`src/rtl/cla_pkg.sv`:
```
// Shared types and default sizing for the multi-word carry-lookahead sequencer.
package cla_pkg;

   localparam int unsigned CLA_CHUNK_DEFAULT = 16;
   localparam int unsigned CLA_WIDTH_DEFAULT = 64;

   typedef enum logic [1:0] {
      IDLE = 2'd0,
      RUN  = 2'd1,
      DONE = 2'd2
   } cla_seq_state_t;

endpackage : cla_pkg

```
`src/rtl/carry_lookahead_adder.sv`:
```
// Single-cycle carry-lookahead adder built from per-bit generate/propagate terms.
module carry_lookahead_adder #(
   parameter int unsigned WIDTH = 16
) (
   input  logic [WIDTH-1:0] a,
   input  logic [WIDTH-1:0] b,
   input  logic             carry_in,
   output logic [WIDTH-1:0] sum,
   output logic             carry_out
);

   logic [WIDTH-1:0] gen;
   logic [WIDTH-1:0] prop;
   logic [WIDTH:0]   carry;

   assign gen  = a & b;
   assign prop = a ^ b;

   // Carry into bit i+1 is generated at i, or propagated through i from below.
   always_comb begin
      carry    = '0;
      carry[0] = carry_in;
      for (int i = 0; i < int'(WIDTH); i++) begin
         carry[i+1] = gen[i] | (prop[i] & carry[i]);
      end
   end

   assign sum       = prop ^ carry[WIDTH-1:0];
   assign carry_out = carry[WIDTH];

endmodule : carry_lookahead_adder

```
`src/rtl/cla_multiword_sequencer.sv`:
```
// Wide add/subtract that reuses one CHUNK-bit adder across NCHUNK cycles,
// least-significant slice first, with the inter-slice carry kept in a register.
module cla_multiword_sequencer
   import cla_pkg::*;
#(
   parameter int unsigned WIDTH = CLA_WIDTH_DEFAULT,
   parameter int unsigned CHUNK = CLA_CHUNK_DEFAULT
) (
   input  logic             clk,
   input  logic             rst,
   input  logic             in_valid,
   output logic             in_ready,
   input  logic [WIDTH-1:0] in_a,
   input  logic [WIDTH-1:0] in_b,
   input  logic             in_sub,
   output logic             out_valid,
   input  logic             out_ready,
   output logic [WIDTH-1:0] out_sum,
   output logic             out_carry,
   output logic             out_ovf
);

   localparam int unsigned NCHUNK = WIDTH / CHUNK;
   localparam int unsigned IDXW   = (NCHUNK > 1) ? $clog2(NCHUNK) : 1;

   if (((WIDTH % CHUNK) != 0) || (NCHUNK < 2)) begin : g_bad_cfg
      $error("cla_multiword_sequencer: WIDTH must be a multiple of CHUNK with at least 2 slices");
   end

   cla_seq_state_t               state_q;
   logic [NCHUNK-1:0][CHUNK-1:0] a_q;
   logic [NCHUNK-1:0][CHUNK-1:0] b_q;
   logic [NCHUNK-1:0][CHUNK-1:0] sum_q;
   logic [IDXW-1:0]              idx_q;
   logic                         carry_q;

   logic [CHUNK-1:0] slice_sum;
   logic             slice_cout;
   logic             last_slice;

   carry_lookahead_adder #(
      .WIDTH (CHUNK)
   ) u_adder (
      .a         (a_q[idx_q]),
      .b         (b_q[idx_q]),
      .carry_in  (carry_q),
      .sum       (slice_sum),
      .carry_out (slice_cout)
   );

   assign last_slice = (idx_q == IDXW'(NCHUNK - 1));
   assign out_sum    = sum_q;

   // Sequencer: b is stored pre-inverted for subtract so the adder only ever adds.
   always_ff @(posedge clk) begin
      if (rst) begin
         state_q   <= IDLE;
         a_q       <= '0;
         b_q       <= '0;
         sum_q     <= '0;
         idx_q     <= '0;
         carry_q   <= 1'b0;
         in_ready  <= 1'b1;
         out_valid <= 1'b0;
         out_carry <= 1'b0;
         out_ovf   <= 1'b0;
      end else begin
         case (state_q)
            IDLE: begin
               if (in_valid) begin
                  a_q      <= in_a;
                  b_q      <= in_b ^ {WIDTH{in_sub}};
                  carry_q  <= in_sub;
                  idx_q    <= '0;
                  in_ready <= 1'b0;
                  state_q  <= RUN;
               end
            end
            RUN: begin
               sum_q[idx_q] <= slice_sum;
               carry_q      <= slice_cout;
               idx_q        <= idx_q + IDXW'(1);
               if (last_slice) begin
                  out_carry <= slice_cout;
                  out_ovf   <= (a_q[NCHUNK-1][CHUNK-1] == b_q[NCHUNK-1][CHUNK-1]) &&
                               (slice_sum[CHUNK-1] != a_q[NCHUNK-1][CHUNK-1]);
                  out_valid <= 1'b1;
                  state_q   <= DONE;
               end
            end
            DONE: begin
               if (out_ready) begin
                  out_valid <= 1'b0;
                  in_ready  <= 1'b1;
                  state_q   <= IDLE;
               end
            end
            default: begin
               state_q   <= IDLE;
               in_ready  <= 1'b1;
               out_valid <= 1'b0;
            end
         endcase
      end
   end

endmodule : cla_multiword_sequencer

```
`config.mk`:
```
export PLATFORM = ihp-sg13g2
export DESIGN_NAME = cla_multiword_sequencer
export DESIGN_NICKNAME = d
export VERILOG_FILES = /design/src/rtl/cla_pkg.sv /design/src/rtl/carry_lookahead_adder.sv /design/src/rtl/cla_multiword_sequencer.sv
export SDC_FILE = /design/constraint.sdc
export NUM_CORES = 1
export LEC_CHECK = 0
export BUFFER_PORTS_ARGS = -buffer_cell sg13g2_buf_1
export CAP_MARGIN = 30
export CORE_MARGIN = 20
export CORE_UTILIZATION = 55
export CTS_CLUSTER_DIAMETER = 150
export DETAILED_ROUTE_END_ITERATION = 6
export GPL_ROUTABILITY_DRIVEN = 0
export GPL_TIMING_DRIVEN = 1
export PLACE_DENSITY = 0.86
export SLEW_MARGIN = 20
export SYNTH_ARGS = -nofsm -noshare
export SYNTH_HDL_FRONTEND = slang
export SYNTH_HIERARCHICAL = 1
export SYNTH_SLANG_ARGS = --single-unit
```
`constraint.sdc`:
```
create_clock -name clk -period 4 [get_ports clk]
set_input_delay 0.8 -clock clk [delete_from_list [all_inputs] [get_ports clk]]
set_output_delay 0.8 -clock clk [all_outputs]
set_load 0.05 [all_outputs]
```
# Yosys cells after proc, flatten, opt, wreduce, memory -nomap -nowiden
# Cells that the tools add are included.
# Widths: inputs -> output; s select.
[totals]
ramBits = 0
n_memories = 0
word_cells = 99
romBits = 0
output_inout_bits = 68
inputBits = 133
ff_bits = 201
latchBits = 0
[op_classes]
bitwise_logic = 38
div = 0
n_lt_le_gt_ge = 2
reduce_logical = 10
muxes = 21
addsub = 1
shift = 0
n_mul = 0
n_eq_ne = 8
[ops]
columns = ["op", "n"]
rows = [
  ["$bmux 16 s2", 2],
  ["$bwmux 64", 1],
  ["$xor 64x64->64", 1],
  ["$mux 16", 3],
  ["$demux 16 s2", 1],
  ["$xor 16x16->16", 2],
  ["$and 1x1->1", 16],
  ["$and 16x16->16", 1],
  ["$or 1x1->1", 16],
  ["$reduce_and 3->1", 3],
  ["$mux 2", 4],
  ["$ne 2x2->1 const B", 3],
  ["$pmux 1 s3", 2],
  ["$pmux 2 s3", 1],
  ["$reduce_and 2->1", 3],
  ["$mux 1", 5],
  ["$eq 2x2->1 const B", 2],
  ["$pmux 2 s2", 1],
  ["$lt 2x3->1 const B", 1],
  ["$add 2x1->2 const B", 1],
  ["$eq 2x1->1 const B", 1],
  ["$ge 2x1->1 const B", 1],
  ["$logic_and 1x1->1", 2],
  ["$logic_not 2->1", 1],
  ["other kinds (5)", 6],
]

# Depth between registers and ports, before layout
[logic_depth]
word_depth = 36
ltp_mapped = 16
depth_no_buf = 13

# By module
# The synthesis kept the hierarchy.
[by_module_without_submodules]
columns = ["mod", "area_per_inst_um2", "instances", "cells_each"]
rows = [
  ["cla_multiword_sequencer", 18238.3, 1, 1003],
  ["carry_lookahead_adder", 1493.1, 1, 147],
]

# Worst setup path after synthesis
# OpenSTA, ideal clock, no wires.
[synth_timing]
kind = "reg2reg"
startpoint = "register idx_q[0]"
endpoint = "register out_ovf"
required_ns = 3.876
path_buffers = 3
setup_time_ns = 0.124
stages_incl_launch_ff = 17
arrival_ns = 2.338
setup_slack_ns = 1.538
path_cell_list = "dfrbpq_1 buf_16 buf_2 mux4_1 o21ai_1 a221oi_1 o21ai_1 o21ai_1 a221oi_1 or4_1 and2_2 nor4_1 nor4_1 buf_1 nor2b_1 a22oi_1 a21oi_1"
[synth_via]
elab_chain_len = 36
elab_cells_between_ends = 41
classes_between = "2 x eq/ne; 4 x mux; 33 x bitwise; 2 x reduce/logical"
[synth_rtl]
columns = ["element", "line_no", "rtl"]
rows = [
  ["start: declaration", "cla_multiword_sequencer.sv:34", "logic [IDXW-1:0] idx_q;"],
  ["start signal: assignment", "cla_multiword_sequencer.sv:82", "idx_q <= idx_q + IDXW'(1);"],
  ["$bmux 16 s2 (on tied branches)", "cla_multiword_sequencer.sv:44, cla_multiword_sequencer.sv:45", ""],
  ["$mux 16 (on tied branches)", "cla_multiword_sequencer.sv:44, cla_multiword_sequencer.sv:45", ""],
  ["$xor 16x16->16", "carry_lookahead_adder.sv:17", "assign prop = a ^ b;"],
  ["$and 1x1->1", "carry_lookahead_adder.sv:24", "carry[i+1] = gen[i] | (prop[i] & carry[i]);"],
  ["$or 1x1->1", "carry_lookahead_adder.sv:24", ""],
  ["$and 1x1->1", "carry_lookahead_adder.sv:24", ""],
  ["$or 1x1->1", "carry_lookahead_adder.sv:24", ""],
  ["$and 1x1->1", "carry_lookahead_adder.sv:24", ""],
  ["[... 21 more ...]", "n/a", ""],
  ["$and 1x1->1", "carry_lookahead_adder.sv:24", ""],
  ["$or 1x1->1", "carry_lookahead_adder.sv:24", ""],
  ["$and 1x1->1", "carry_lookahead_adder.sv:24", ""],
  ["$or 1x1->1", "carry_lookahead_adder.sv:24", ""],
  ["$xor 16x16->16 (*)", "carry_lookahead_adder.sv:28", "assign sum = prop ^ carry[WIDTH-1:0];"],
  ["via slice_sum[15]", "cla_multiword_sequencer.sv:37", "logic [CHUNK-1:0] slice_sum;"],
  ["$ne 1x1->1 (*)", "cla_multiword_sequencer.sv:86", "(slice_sum[CHUNK-1] != a_q[NCHUNK-1][CHUNK-1]);"],
  ["$logic_and 1x1->1 (*)", "cla_multiword_sequencer.sv:85", "out_ovf <= (a_q[NCHUNK-1][CHUNK-1] == b_q[NCHUNK-1][CHUNK-1]) &&"],
  ["end signal: assignment", "cla_multiword_sequencer.sv:85", ""],
  ["end: declaration", "cla_multiword_sequencer.sv:20", "output logic out_ovf"],
]
# Mark *: on every way through the listed nets, which the timed path passes. The rest lies on a longest branch. The select of a mux whose other input is x is not followed.
# A chain may end at the register's enable or synchronous reset.

# Worst setup path after layout
# Same ends and word-level chain as after synthesis.

==> flow_summary.toml <==
[floorplan]
die_w_um = 229
die_height_um = 229
pin_count = 201
dieArea_sq_um = 52600
num_rows = 49
initial_utilization_pct = 56.3
coreArea_sq_um = 35000
well_tap_count = 0

[final_layout]
layout.nets = 1738
num-fill-cells = 1623
multi_input_area_sq_um = 8520
finish.instance_area_sq_um = 23600
register_area_sq_um = 9850
antenna_cells = 0
layout-drive-gt1-share_pct = 2.92
final_util_pct = 67.3
syn2layout_area_growth_pct = 19.4

[sta]
setup_viol_count_final = 0
skew_ns = 0.00890
worstMarginPinSlew_ns = 0.531
hold_viol_final = 0
fin_tns_setup_ns = 0
post-route-period-util_pct = 82.1
drv_fanout = 0
drv_slew = 0
fmax_ghz = 0.304
relSlewSlack_pct = 78.8
grt_setup_unrepaired = "no"
period_needed_ns = 3.29

[critical_path]
worst_ep_arrival_time_ns = 3.45
cp_data_required_time_ns = 4.17
rr_worst_depth = 14
reg2reg_slack_ns = 0.71
critPathCaptureType = "register"
critPathMaxFanout = 8
startpoint_type = "register"
crit_type = "reg -> reg"

[power_and_ir_drop]
p_per_area_nw_per_um2 = 218
swShare_pct = 18.6
power_frac_comb_pct = 10.0
p_switching_uw = 958
peakVddDrop_v = 0.00409
p_int_uw = 4190
clkPwrFrac_pct = 33.5
leakage_uw = 0.850
total_power_uw = 5140
seqPwrFrac_pct = 56.4

[global_routing]
grt.total_usage_pct = 10.8
grt_max_degree = 9
first_global_vias = 9344
grt_pass1_wl_um = 65700
overflow = 0
antenna_found_initial = 0

[yosys]
yosysSeqAreaShare_pct = 49.9
synth_comb_area_leader = "simple AND/OR/NAND/NOR gates"
ys.flop_type = "dfrbpq_1"
synth.area.mux_share_pct = 6.18
ys_seq_elements = 201
yosys_warnings = 4
yosysUniqueCellTypes = 38
synthCells = 1150
synth_area_sq_um = 19700
synthSimpleGateAreaFrac_pct = 21.6
synth_compound_area_share_pct = 8.45
avgSynthCellArea_sq_um = 17.2
synth-xor-area-share_pct = 6.99

[routing]
drc = 0
drt-total-wl_um = 43500
vias = 9299
drt_pass1_iterations = 5
viasPerCell = 5.79
drt_iter0_markers = 469
wire_per_inst_um = 27.1
antenna_left = 0

[clocking]
cts_hold_buf = 0
postCtsSetupBuffers = 0
clk_pin_slew_ns = 0.03
clk_latency_ns = 0.30
cts_buffer_depth = 3
cts_tree = "built"
clock_sinks = 201
htreeDepth = 2
cts_made_buffers = 31
cts_root_buf = "buf_8"
post_cts_resized = 0

[placed_design]
io_buffers = 200
dpl.hpwl_um = 35300
place_area_sq_um = 22100

[run_status]
outcome = "complete, no violations"

[min_path]
hold_depth = 2
holdCritPathClass = "reg -> reg"

[flow_run]
maxCapViolations = 0
==> area by class of cell <==
cell class,count,area share (%)
clock buffer,34,6.08
clock inverter,1,0.0231
inverter,11,0.262
multi-input combinational,851,36.2
sequential,201,41.8
tie,201,6.19
timing repair buffer,308,9.50
==> metrics by stage <==
step	setup WS, ns	cells	hold slack, ns
finish	0.714	1607	0.294
global route	0.521	1607	0.311
CTS	0.787	1607	0.296
detailed placement	0.822	1572	0.288
global placement	0.989	1572	0.284
floorplan	1.54	1350	0.277
==> critical path, cell delays in order, from the launching register on <==
cell and delay, ns:
dfrbpq_1 0.29, buf_1 0.28, buf_2 0.25, buf_1 0.34, mux4_1 0.38, nor2_1 0.15
o21ai_1 0.12, a221oi_1 0.22, or4_1 0.18, and2_2 0.12, nor4_1 0.05, nor4_1 0.47
nor2b_1 0.12, a22oi_1 0.12, a21oi_1 0.07
==> state kept, by name (all words and copies together) (netlist names) <==
signal and cells:
out_carry 1, out_valid 1, in_ready 1, out_ovf 1, idx_q 2, out_sum 64
b_q 64, carry_q 1, state_q 2, a_q 64
==> synth_stat cells, types with 4 or more instances <==
| cell type | count | share of area (%) |
|---|---|---|
| buf_2 | 11 | 0.51 |
| buf_4 | 20 | 1.5 |
| buf_1 | 28 | 1.0 |
| nand3_1 | 8 | 0.37 |
| nor4_1 | 5 | 0.28 |
| nand2b_1 | 7 | 0.32 |
| a221oi_1 | 6 | 0.44 |
| a22oi_1 | 5 | 0.27 |
| dfrbpq_1 | 201 | 50 |
| nor3_1 | 70 | 3.2 |
| nor2_1 | 150 | 5.5 |
| xnor2_1 | 25 | 1.8 |
| xor2_1 | 70 | 5.1 |
| inv_1 | 10 | 0.28 |
| o21ai_1 | 19 | 0.87 |
| buf_8 | 24 | 2.9 |
| or2_1 | 5 | 0.23 |
| a21o_1 | 4 | 0.26 |
| nand2_1 | 280 | 10 |
| mux4_1 | 32 | 6.2 |
| a21oi_1 | 142 | 6.5 |
==> cell usage in the layout (no fill, tap or decap), drive strengths merged, types with 3 or more instances in the layout <==
master,instances
nand2,282
nand2b,9
mux4,32
nor3,71
a21oi,143
inv,12
tiehi,201
nand3,8
nor2,152
xnor2,25
a22oi,5
nand3b,3
or2,5
buf,342
xor2,70
dfrbpq,201
nor4,5
a221oi,6
o21ai,19
and2,4
a21o,4
==> final timing paths <==
check                                 from                       end
setup / recovery     idx_q[0]$_SDFFE_PP0P_      out_ovf$_SDFFE_PP0P_
hold / removal    out_sum[23]$_SDFFE_PP0P_  out_sum[23]$_SDFFE_PP0P_
setup reg to reg     idx_q[0]$_SDFFE_PP0P_      out_ovf$_SDFFE_PP0P_
hold reg to reg   out_sum[23]$_SDFFE_PP0P_  out_sum[23]$_SDFFE_PP0P_
==> power by group through the flow <==
stage	sequential [uW]	clock (uW)	combinational [uW]
2_1_floorplan	2930	0	370
5_1_grt	2910	1800	569
3_3_place_gp	2920	0	486
6_report	2900	1730	517
4_1_cts	2900	1730	509
3_5_place_dp	2920	0	502
==> cell families after synthesis <==
kind of cell | count (synthesis)
compound gates | 177
simple gates | 547
xor+xnor | 95
buf+inv | 97
other cells | 1
mux | 32
flops | 201
==> layer usage <==
layer | track usage [%] | routed length, um | up-vias
Metal4 | 0.327 | 2010 | 0
Metal1 | - | - | 4733
Metal3 | 16.8 | 19400 | 319
Metal2 | 27.3 | 22100 | 4247
Metal5 | 0 | 0 | -
Note: power is estimated with default switching activity, not from simulation.
